**config.mk**
```make
export PLATFORM = ihp-sg13g2
export DESIGN_NAME = hazard3_break_seq
export DESIGN_NICKNAME = d
export VERILOG_FILES = /design/src/rtl/hazard3_break_seq_pkg.sv /design/src/rtl/hazard3_break_seq.sv
export SDC_FILE = /design/constraint.sdc
export NUM_CORES = 1
export LEC_CHECK = 0
export BUFFER_PORTS_ARGS = -buffer_cell sg13g2_buf_2
export CORE_ASPECT_RATIO = 0.7
export CORE_UTILIZATION = 45
export CTS_CLUSTER_SIZE = 6
export DETAILED_ROUTE_END_ITERATION = 8
export PLACE_DENSITY = 0.77
export SYNTH_ARGS = -nofsm -noshare
export SYNTH_HDL_FRONTEND = slang
export SYNTH_SLANG_ARGS = --single-unit
```
**constraint.sdc**
```tcl
create_clock -name clk -period 1 [get_ports clk]
set_input_delay 0.2 -clock clk [delete_from_list [all_inputs] [get_ports clk]]
set_output_delay 0.2 -clock clk [all_outputs]
set_load 0.1 [all_outputs]
```
**src/rtl/hazard3_break_seq_pkg.sv**
```systemverilog
// Shared hazard3 debug definitions: sequencer state encodings, dcsr cause
// codes, cause-selection payload and the debug/trap CSR addresses.
package hazard3_break_seq_pkg;

  localparam int unsigned W_STATE = 3;
  localparam int unsigned W_CAUSE = 3;
  localparam int unsigned W_CSR   = 12;

  // Break sequencer states
  typedef enum logic [W_STATE-1:0] {
    ST_IDLE   = 3'd0,
    ST_M_REQ  = 3'd1,
    ST_D_REQ  = 3'd2,
    ST_HALTED = 3'd3,
    ST_RESUME = 3'd4
  } break_state_e;

  // dcsr.cause encodings
  localparam logic [W_CAUSE-1:0] CAUSE_NONE    = 3'd0;
  localparam logic [W_CAUSE-1:0] CAUSE_EBREAK  = 3'd1;
  localparam logic [W_CAUSE-1:0] CAUSE_TRIGGER = 3'd2;
  localparam logic [W_CAUSE-1:0] CAUSE_HALTREQ = 3'd3;
  localparam logic [W_CAUSE-1:0] CAUSE_STEP    = 3'd4;

  // CSR addresses touched by the debug/trap path
  localparam logic [W_CSR-1:0] CSR_MEPC    = 12'h341;
  localparam logic [W_CSR-1:0] CSR_TSELECT = 12'h7a0;
  localparam logic [W_CSR-1:0] CSR_TDATA1  = 12'h7a1;
  localparam logic [W_CSR-1:0] CSR_TDATA2  = 12'h7a2;
  localparam logic [W_CSR-1:0] CSR_DCSR    = 12'h7b0;
  localparam logic [W_CSR-1:0] CSR_DPC     = 12'h7b1;

  // Result of the cause priority encoder
  typedef struct packed {
    logic               valid;   // some cause selected
    logic               to_m;    // M-mode breakpoint trap rather than debug entry
    logic [W_CAUSE-1:0] cause;   // dcsr.cause for debug entry
  } break_sel_t;

endpackage

```
**src/rtl/hazard3_break_seq.sv**
```systemverilog
// Breakpoint / debug-entry sequencer: picks the highest-priority break cause
// at the X boundary, kills the instruction, and runs the M-trap or debug-entry
// handshake through halt and resume, including single-step re-entry.
module hazard3_break_seq
  import hazard3_break_seq_pkg::*;
#(
  parameter int unsigned W_ADDR = 32
) (
  input  logic              clk,
  input  logic              rst,
  input  logic              x_valid,
  input  logic              x_stall,
  input  logic [W_ADDR-1:0] x_pc,
  input  logic              x_retire,
  input  logic              break_any,
  input  logic              break_d_mode,
  input  logic              x_ebreak,
  input  logic              ebreakm,
  input  logic              dbg_halt_req,
  input  logic              dbg_resume_req,
  input  logic              dbg_step,
  output logic              m_trap_req,
  input  logic              m_trap_ack,
  output logic              d_entry_req,
  input  logic              d_entry_ack,
  output logic [2:0]        d_cause,
  output logic [W_ADDR-1:0] d_pc,
  output logic              x_kill,
  output logic              d_mode,
  output logic              resumed
);

  // Cause priority: trigger-D, trigger-M, ebreak, haltreq, step.
  // Trigger matches are masked while the post-resume skip is pending.
  function automatic break_sel_t sel_cause(
    input logic trig_en,
    input logic brk_any,
    input logic brk_d,
    input logic ebrk,
    input logic ebrk_m,
    input logic haltreq,
    input logic armed
  );
    break_sel_t s;
    s = '0;
    if (trig_en && brk_any && brk_d) begin
      s.valid = 1'b1;
      s.cause = CAUSE_TRIGGER;
    end else if (trig_en && brk_any) begin
      s.valid = 1'b1;
      s.to_m  = 1'b1;
    end else if (ebrk && ebrk_m) begin
      s.valid = 1'b1;
      s.cause = CAUSE_EBREAK;
    end else if (haltreq) begin
      s.valid = 1'b1;
      s.cause = CAUSE_HALTREQ;
    end else if (armed) begin
      s.valid = 1'b1;
      s.cause = CAUSE_STEP;
    end
    return s;
  endfunction

  break_state_e       state_q, state_d;
  logic               m_trap_req_q, m_trap_req_d;
  logic               d_entry_req_q, d_entry_req_d;
  logic [2:0]         d_cause_q, d_cause_d;
  logic [W_ADDR-1:0]  d_pc_q, d_pc_d;
  logic               d_mode_q, d_mode_d;
  logic               resumed_q, resumed_d;
  logic               skip_once_q, skip_once_d;
  logic               step_pending_q, step_pending_d;
  logic               step_armed_q, step_armed_d;

  logic               x_fire;
  logic               in_idle;
  break_sel_t         sel;
  logic               take_break;

  // Cause selection for the instruction currently at X
  always_comb begin
    x_fire     = x_valid && !x_stall;
    in_idle    = (state_q == ST_IDLE);
    sel        = sel_cause(!skip_once_q, break_any, break_d_mode, x_ebreak,
                           ebreakm, dbg_halt_req, step_armed_q);
    take_break = in_idle && x_fire && sel.valid;
  end

  // State register and registered outputs/flags, synchronous reset
  always_ff @(posedge clk) begin
    if (rst) begin
      state_q        <= ST_IDLE;
      m_trap_req_q   <= 1'b0;
      d_entry_req_q  <= 1'b0;
      d_cause_q      <= CAUSE_NONE;
      d_pc_q         <= '0;
      d_mode_q       <= 1'b0;
      resumed_q      <= 1'b0;
      skip_once_q    <= 1'b0;
      step_pending_q <= 1'b0;
      step_armed_q   <= 1'b0;
    end else begin
      state_q        <= state_d;
      m_trap_req_q   <= m_trap_req_d;
      d_entry_req_q  <= d_entry_req_d;
      d_cause_q      <= d_cause_d;
      d_pc_q         <= d_pc_d;
      d_mode_q       <= d_mode_d;
      resumed_q      <= resumed_d;
      skip_once_q    <= skip_once_d;
      step_pending_q <= step_pending_d;
      step_armed_q   <= step_armed_d;
    end
  end

  // Next-state logic
  always_comb begin
    state_d = state_q;
    case (state_q)
      ST_IDLE:   if (take_break) state_d = sel.to_m ? ST_M_REQ : ST_D_REQ;
      ST_M_REQ:  if (m_trap_ack) state_d = ST_IDLE;
      ST_D_REQ:  if (d_entry_ack) state_d = ST_HALTED;
      ST_HALTED: if (dbg_resume_req) state_d = ST_RESUME;
      ST_RESUME: state_d = ST_IDLE;
      default:   state_d = ST_IDLE;
    endcase
  end

  // Output logic: combinational kill plus next values of registered outputs
  always_comb begin
    x_kill         = take_break;
    m_trap_req_d   = (state_d == ST_M_REQ);
    d_entry_req_d  = (state_d == ST_D_REQ);
    d_mode_d       = (state_d == ST_HALTED) || (state_d == ST_RESUME);
    resumed_d      = (state_d == ST_RESUME);
    d_pc_d         = d_pc_q;
    d_cause_d      = d_cause_q;
    skip_once_d    = skip_once_q;
    step_pending_d = step_pending_q;
    step_armed_d   = step_armed_q;

    // Capture dpc/mepc and, for debug entry, the dcsr cause
    if (take_break) begin
      d_pc_d = x_pc;
      if (!sel.to_m) d_cause_d = sel.cause;
    end

    // Resume arms the trigger skip and optionally a pending single step
    if (state_q == ST_RESUME) begin
      skip_once_d    = 1'b1;
      step_pending_d = dbg_step;
    end else if (in_idle && x_retire) begin
      skip_once_d = 1'b0;
      if (step_pending_q) begin
        step_pending_d = 1'b0;
        step_armed_d   = 1'b1;
      end
    end

    // Any break entry consumes the step
    if ((state_d == ST_M_REQ) || (state_d == ST_D_REQ)) step_armed_d = 1'b0;
  end

  assign m_trap_req  = m_trap_req_q;
  assign d_entry_req = d_entry_req_q;
  assign d_cause     = d_cause_q;
  assign d_pc        = d_pc_q;
  assign d_mode      = d_mode_q;
  assign resumed     = resumed_q;

endmodule

```
# After elaboration in Yosys (flattened, before gate mapping)
# Index checks and enable logic that the tools add are counted.
[word_totals]
latch_bits = 0
in_bits = 46
memories = 0
word_cells = 57
output_inout_bits = 40
mem_bits_rw = 0
rom_bits = 0
ff_bits = 45
[classes]
n_addsub = 0
n_reduce_logical = 16
n_eq_ne = 8
div_mod_pow = 0
shift = 0
mux = 21
multipliers = 0
n_lt_le_gt_ge = 0
bitwise_logic = 2
[ops]
columns = ["op", "n"]
rows = [
  ["2-to-1 mux 3 bit", 9],
  ["== test 3 x 2 -> 1 bit, second input constant", 4],
  ["one-hot mux 3 bit (4 select lines)", 1],
  ["2-to-1 mux 1 bit", 10],
  ["logical AND 1 bit", 7],
  ["== test 3 x 1 -> 1 bit, second input constant", 2],
  ["== test 3 bit, second input constant", 2],
  ["zero test 3 bit", 1],
  ["AND reduction 3 bit", 1],
  ["zero test 1 bit", 2],
  ["logical OR 1 bit", 2],
  ["2-to-1 mux 2 bit", 1],
  ["NOT 1 bit", 2],
  ["AND reduction 2 bit", 1],
  ["nonzero test 2 bit", 1],
  ["OR reduction 2 bit", 1],
]

# Logic depth before layout (Yosys ltp)
# Gate-level depths: netlist of the first run.
[depth]
ltp_word = 11
ltp_mapped = 7
ltp_nobuf = 4

# Worst setup path after synthesis of the first run
# OpenSTA, ideal clock, no wires.
[synth_timing]
kind = "register to register"
start = "reg state_q[2]"
end = "reg step_armed_q"
arrival_ns = 1.656
setup_time_ns = 0.160
t_required_ns = 0.840
stages_incl_launch_ff = 7
synth_period_minus_slack_ns = 1.816
slack_ns = -0.816
n_path_buf = 2
path_cell_list = "dfrbpq_1 -> buf_2 -> inv_1 -> nand3b_1 -> buf_1 -> nor2_1 -> nor4_1"
[synth_between]
elab_chain_len = 8
elab_cells_between_ends = 19
cone_classes = "eq/ne: 6; mux: 5; bitwise: 1; reduce/logical: 7"
[synth_lines]
columns = ["item", "line", "rtl"]
rows = [
  ["from (decl)", "hazard3_break_seq.sv:65", "break_state_e state_q, state_d;"],
  ["from (signal assigned)", "hazard3_break_seq.sv:104", "state_q <= state_d;"],
  ["zero test 3 bit (*)", "hazard3_break_seq.sv:84", "in_idle = (state_q == ST_IDLE);"],
  ["logical AND 1 bit (*) (2 in series)", "hazard3_break_seq.sv:87", "take_break = in_idle && x_fire && sel.valid;"],
  ["via x_kill", "hazard3_break_seq.sv:28", "output logic x_kill,"],
  ["2-to-1 mux 3 bit (*)", "hazard3_break_seq.sv:121", "ST_IDLE: if (take_break) state_d = sel.to_m ? ST_M_REQ : ST_D_REQ;"],
  ["one-hot mux 3 bit (4 select lines) (*)", "hazard3_break_seq.sv:120", "case (state_q)"],
  ["== test 3 x 1 -> 1 bit or == test 3 x 2 -> 1 bit (tied branches)", "hazard3_break_seq.sv:162", "if ((state_d == ST_M_REQ) || (state_d == ST_D_REQ)) step_armed_d = 1'b0;"],
  ["logical OR 1 bit (*)", "hazard3_break_seq.sv:162", ""],
  ["OR reduction 2 bit (no source line) (*)", "n/a", ""],
  ["to (signal assigned)", "hazard3_break_seq.sv:113", "step_armed_q <= step_armed_d;"],
  ["to (decl)", "hazard3_break_seq.sv:74", "logic step_armed_q, step_armed_d;"],
]
# Mark *: on every way through the listed nets, which the timed path passes. The rest lies on a longest branch.
# A chain may end at the register's enable or synchronous reset.

# Final worst setup path of the first run
[layout_timing]
start = "reg state_q[0]"
end = "out x_kill"
[layout_between]
elab_chain_len = 3
[layout_lines]
columns = ["item", "line"]
rows = [
  ["zero test 3 bit", "hazard3_break_seq.sv:84"],
  ["logical AND 1 bit (2 in series)", "hazard3_break_seq.sv:87"],
  ["to (decl)", "hazard3_break_seq.sv:28"],
]
# No other way between the ends.

==> impl_metrics.yaml, run 1 <==
status:
  status: "complete, but fails checks"
  failed_checks: "setup timing"
timing:
  max_slew.worst_pin.slew_ns: 0.224
  max-slew-margin-rel_pct: 91.1
  drv_fanout: 0
  timing.hold.ws_ns: 0.138
  period_share_pct: 108
  hold_viol: 0
  min_period_ns: 1.08
  finalClockSkew_ns: 0.00447
  finalSetupViolCount: 28
  max_freq_mhz: 930
  rsz0062_at_grt: "yes"
  drv_slew: 0
  setup_ws_ns: -0.0752
cells_and_area:
  finish.utilization_pct: 72.3
  num-nets-final: 453
  area_delta_synth_final_pct: 49.6
  final_layout_size_suffix_gt1_share_pct: 33.3
  n_antenna_cell: 0
  stdcell_count: 412
  n_fill_cell: 401
logic_synthesis:
  synth-seq-cells: 44
  seq_area_frac_synth_pct: 56.7
  netlist-cell-type-count: 24
  syn_inst: 228
  netlist_area_mm2: 0.00380
  synth.area.top_cells: "dfrbpq_1 57%, a21oi_1 9.1%, o21ai_1 8.6%"
  synth_area_leader_cell: "dfrbpq_1"
  avgSynthCellArea_um2: 16.7
  synth_warnings: 1
  synth_top_area_share_pct: 56.7
grt:
  grt_pass1_vias: 2244
  grt_pass1_wl_um: 14200
  gr-usage-metal2_pct: 17.5
  busiest_layer: "Metal2"
  grt_max_degree: 9
  overflow: 0
  grt_antenna_before_repair: 0
  grtUsageTotal_pct: 7.88
  metal4_usage_pct: 0
  grt_use_metal3_pct: 14.3
routing:
  via_per_inst: 5.18
  ant_nets: 0
  wire_per_inst_um: 22.2
  wl_um: 9130
  drc: 0
  drt_iter0_markers: 82
  vias: 2135
  first_pass_iters: 4
placed_design:
  portBuffers: 85
  dp_hpwl_um: 7380
  globalplace.congestion: 0.524
  placedCellCount: 389
worst_setup_path:
  regToRegStartpoint: "state_q[1]"
  critical_path_class: "register to primary output"
  path_max_fanout: 2
  cp_slowest_stage_delay_ns: 0.19
  cp-start-kind: "register"
  path_cells: "nor2_2, nand3b_1, nor2_2, buf_16"
  slowest_stage: "dfrbpq_2"
  path_common_cell: "nor2_2"
  arrival_ns: 0.88
  critPathRequiredTime_ns: 0.80
  rrSetupSlack_ns: -0.07
  rr_endpoint: "d_pc[28]"
  critPathBufInv: 1
  end_kind: "primary output"
  rr_worst_depth: 8
  cp_top_family: "simple AND/OR/NAND/NOR gates"
floorplan:
  dieArea_mm2: 0.0162
  fp-row-count: 19
  initial_utilization_pct: 48.3
  die_width_um: 145
  tap_cells: 0
  ioPinCount: 86
  die_h_um: 112
  core_area_mm2: 0.00786
clock_network:
  clkLatencyLatePin_ns: 0.23
  h-tree-depth: 3
  cts.sinks: 44
  numCtsBuffers: 9
  cts_tree: "built"
  hold_buffers: 0
  root_buffer: "buf_4"
  clk_pin_slew_ns: 0.05
  clockBufferDepth: 2
hold_path:
  hp-class: "input pin to register"
  whs_endpoint: "d_pc[5]"
  hold_start: "x_pc[5]"
  hold_depth: 3
power:
  max-vdd-ir-drop_uv: 10400
  p_leak_uw: 0.169
  power.density_mw_per_mm2: 699
flow_run:
  cap_viol_max_count: 0
-- per-stage QoR --
step	total power, uW	area [um2]	setup slack [ns]	TNS [ns]
final	3970	5680	-0.0752	-1.09
after global routing	4120	5680	-0.163	-3.74
after CTS	3970	5630	-0.0964	-0.414
after detailed placement	3190	5340	-0.128	-2.86
after global placement	3180	5340	-0.0863	-2.34
after floorplan	2940	4150	-0.212	-1.85
-- timing repair --
item / 4_1_cts / 5_1_grt
setup buffers: 3 / 5
cloned: 0 / 0
resized for setup: 17 / 5
setup endpoints to repair: 5 / 40
pin swaps: 25 / 14
-- Yosys cell counts (all sizes together) --
master and instances:
a21o 1, a21oi 38, a221oi 1, a22oi 4
and2 1, buf 20, dfrbpq 44, inv 4
mux2 1, nand2 10, nand2b 3, nand3 34
nand3b 2, nand4 1, nor2 10, nor2b 7
nor3 6, nor4 2, o21ai 36, or2 1
or3 1, tiehi 1
-- worst max path at each step --
stage / slack (ns) / start / depth (start not counted) / endpoint
after floorplan: -0.21 / state_q[2] / 6 / step_armed_q
after global placement: -0.09 / ebreakm / 7 / d_pc[30]
after detailed placement: -0.13 / ebreakm / 7 / d_pc[0]
after CTS: -0.1 / state_q[0] / 4 / x_kill
after global routing: -0.16 / state_q[1] / 4 / x_kill
final: -0.08 / state_q[0] / 4 / x_kill
-- cells in the final DEF (no fill, tap or decap), types with 2 or more instances in the layout --
cell / Yosys / final
a21oi_2: 0 / 2
buf_4: 0 / 19
o21ai_1: 36 / 36
nand3b_1: 2 / 2
buf_8: 0 / 11
nor2_2: 0 / 2
buf_1: 16 / 33
nand2_1: 10 / 9
tiehi: 1 / 44
nor2_1: 10 / 8
a22oi_1: 4 / 4
nand3_1: 34 / 34
nand2b_1: 3 / 3
inv_1: 4 / 7
buf_2: 4 / 93
a21oi_1: 38 / 36
nor4_1: 2 / 2
nor3_1: 4 / 4
dfrbpq_2: 0 / 4
nor2b_1: 7 / 6
nor3_2: 2 / 2
dfrbpq_1: 44 / 40
-- worst register-to-register path: cells and delay by family, from the launching register on --
family,cells,stage delay (ns)
compound gates,1,0.08
buf+inv,4,0.35
flops,1,0.20
simple gates,3,0.33
-- per-layer routing --
layer   share of wire, %  up-vias  wire (um)
Metal5                 0        -          0
Metal4              0.54        0         49
Metal3                51       17       4650
Metal2                49      953       4440
Metal1                 -     1165          -
-- logic make-up after synthesis --
logic type	synth area share, %
other cells	0.191
simple gates	18.5
flops	56.7
mux	0.478
buf+inv	4.58
compound gates	19.5
-- sequential cells by signal (all words and copies together) (netlist names) --
signal / cells
d_pc: 32
d_cause: 3
state_q: 3
d_entry_req: 1
d_mode: 1
m_trap_req: 1
skip_once_q: 1
step_armed_q: 1
step_pending_q: 1
-- layout make-up --
class                           count  area (um2)  area share, %
Clock inverter                      4        21.8          0.383
Timing Repair Buffer              145        1510           26.6
Multi-Input combinational cell    159        1490           26.2
Clock buffer                       12         152           2.68
Sequential cell                    44        2160           38.1
Tie cell                           44         319           5.62
Inverter                            4        27.2          0.479
-- report_power, final --
group | internal [uW] | switching, uW
Clock | 376 | 398
Combinational | 240 | 461
Sequential | 2470 | 25.4
Total | 3090 | 884
(Power assumes the default switching activity.)
==> run 2: changes to the inputs <==
Settings changed: ABC_AREA set to 1, CORE_UTILIZATION 45 to 40, CTS_CLUSTER_DIAMETER set to 60, PLACE_DENSITY 0.77 to 0.71.
==> impl_metrics.yaml, run 2 <==
worst_setup_path:
  critical_path_class: "register to register"
  rr_endpoint: "d_pc[7]"
  path_max_fanout: 8
  regToRegStartpoint: "state_q[1]"
  rr_worst_depth: 10
  startpoint: "state_q[1]"
  arrival_ns: 1.21
  end_kind: "register"
  rrSetupSlack_ns: -0.10
  cp_top_family: "buffers and inverters"
  cp-start-kind: "register"
  slowest_stage: "dfrbpq_2"
  critPathBufInv: 4
  path_cells: "nor2_2, nand2_2, nor2_2, nand2_2, buf_8, buf_1, buf_8, buf_8, o21ai_1, a21oi_1"
  cp_slowest_stage_delay_ns: 0.20
  path_common_cell: "buf_8"
  critPathRequiredTime_ns: 1.11
logic_synthesis:
  avgSynthCellArea_um2: 16.4
  synth-seq-cells: 44
  seq_area_frac_synth_pct: 60.8
  synth_common_cells: "46 x inv_1, 44 x dfrbpq_1, 42 x a21oi_1"
  ys.flop_type: "dfrbpq_1"
  synth_area_leader_cell: "dfrbpq_1"
  netlist_area_mm2: 0.00354
  synth_warnings: 1
  synth_top_area_share_pct: 60.8
  synth.area.top_cells: "dfrbpq_1 61%, a21oi_1 11%, o21ai_1 8.4%"
  netlist-cell-type-count: 20
  synthMostInstantiatedCell: "inv_1"
  syn_inst: 216
status:
  failed_checks: "setup timing"
  status: "complete, but fails checks"
clock_network:
  hold_buffers: 0
  cts.sinks: 44
  clk_pin_slew_ns: 0.05
  cts_tree: "built"
  numCtsBuffers: 9
  root_buffer: "buf_4"
  clkLatencyLatePin_ns: 0.23
  h-tree-depth: 3
  clockBufferDepth: 2
cells_and_area:
  n_fill_cell: 465
  final_common_cell: "buf_2"
  final_cell_mix: "95 x buf_2, 46 x inv_1, 44 x tiehi"
  final_layout_size_suffix_gt1_share_pct: 35.2
  area_delta_synth_final_pct: 52.1
  largest_reg_flops: 32
  stdcell_count: 392
  n_antenna_cell: 0
  num-nets-final: 433
timing:
  drv_slew: 0
  max-slew-margin-rel_pct: 91.1
  timing.hold.ws_ns: 0.134
  drv_fanout: 0
  max_slew.worst_pin.slew_ns: 0.224
  fin_tns_setup_ns: -1.85
  finalClockSkew_ns: 0.00661
  period_share_pct: 110
  min_period_ns: 1.10
  setup_ws_ns: -0.101
  rsz0062_at_grt: "yes"
  hold_viol: 0
  finalSetupViolCount: 34
  max_freq_mhz: 909
placed_design:
  placedCellCount: 367
  globalplace.congestion: 0.545
  dp_hpwl_um: 6320
  portBuffers: 85
floorplan:
  tap_cells: 0
  core_area_mm2: 0.00846
  ioPinCount: 86
  initial_utilization_pct: 41.9
  fp-row-count: 20
  die_h_um: 114
  die_width_um: 147
  dieArea_mm2: 0.0168
hold_path:
  hp-class: "input pin to register"
  whs_endpoint: "state_q[2]"
  hold_depth: 3
  hold_start: "dbg_resume_req"
routing:
  wl_um: 7740
  first_pass_iters: 4
  drc: 0
  metal3WireLength_um: 3660
  via_per_inst: 4.54
  metal4_length_um: 29
  vias: 1780
  drt_iter0_markers: 62
  wl_metal2_um: 4050
  wire_per_inst_um: 19.8
  ant_nets: 0
grt:
  grt_max_degree: 9
  grt_pass1_wl_um: 11800
  overflow: 0
  grt_antenna_before_repair: 0
  grtUsageTotal_pct: 6.44
  grt_pass1_vias: 1922
power:
  p_leak_uw: 0.222
  total_power_uw: 4180
  power.density_mw_per_mm2: 775
  max-vdd-ir-drop_uv: 15000
flow_run:
  cap_viol_max_count: 0
[run 2: cell types whose count changed after synthesis, moves of 3 or more]
cell / before / now
a21oi_1: 38 / 42
inv_1: 4 / 46
nand3_1: 34 / 7
nor2b_1: 7 / 3
o21ai_1: 36 / 33
buf_1: 16 / 6
a22oi_1: 4 / 0
nor2_1: 10 / 5
[run 2: worst min-delay path: cells and delay by family]
| kind | cells | cell delay [ns] |
|---|---|---|
| buffers and inverters | 2 | 0.09 |
| and+or+nand+nor | 1 | 0.04 |
[run 2: metal layers]
| layer | track usage, % | part of all wire, % |
|---|---|---|
| Metal3 | 10.8 | 47 |
| Metal5 | 0 | 0 |
| Metal4 | 0 | 0.37 |
| Metal2 | 15.6 | 52 |
[run 2: area by class of cell]
cell class              instances  area [um2]  area share (%)
clock inverters                 4        21.8           0.404
flip-flops and latches         44        2160            40.1
tie cells                      44         319            5.93
inverters                      46         269            4.98
repair buffers                128        1400            26.0
clock buffers                  12         152            2.83
multi-input cells             114        1060            19.7
[run 2: power by group]
| group | internal (uW) | switching (uW) |
|---|---|---|
| Sequential | 2520 | 34.5 |
| Combinational | 264 | 586 |
| Clock | 376 | 399 |
| Total | 3160 | 1020 |
[run 2: through the flow]
| stage | worst slack (ns) | util [%] | instance area, um2 |
|---|---|---|---|
| finish | -0.101 | 63.7 | 5390 |
| detailed placement | -0.110 | 58.5 | 4940 |
| floorplan | -0.00360 | - | 3880 |
| global placement | -0.0570 | 58.5 | 4940 |
| global route | -0.167 | 63.7 | 5390 |
| CTS | -0.122 | 61.3 | 5180 |
[run 2: kinds of logic (layout without fill, tap and decap cells)]
kind of cell    Yosys count  in the layout  synth area share, %
flops                    44             44                 60.8
other cells               1             44                0.205
simple gates             39             39                 9.63
compound gates           75             75                 19.2
buf+inv                  57            190                 10.1
[run 2: timing repair]
item,4_1_cts,5_1_grt
gates resized for setup,8,28
pin swaps,6,9
endpoints found under the hold margin,0,0
setup buffers,5,9
endpoints found under the setup margin,5,40
[run 2: worst max-delay path by stage]
stage                 endpoint  slack, ns  cells past startpoint
finish                 d_pc[7]      -0.10                     10
CTS                     x_kill      -0.12                      7
global placement      d_pc[23]      -0.06                      8
global route            x_kill      -0.17                      6
floorplan           d_cause[0]     -0.004                      8
detailed placement     d_pc[7]      -0.11                      8
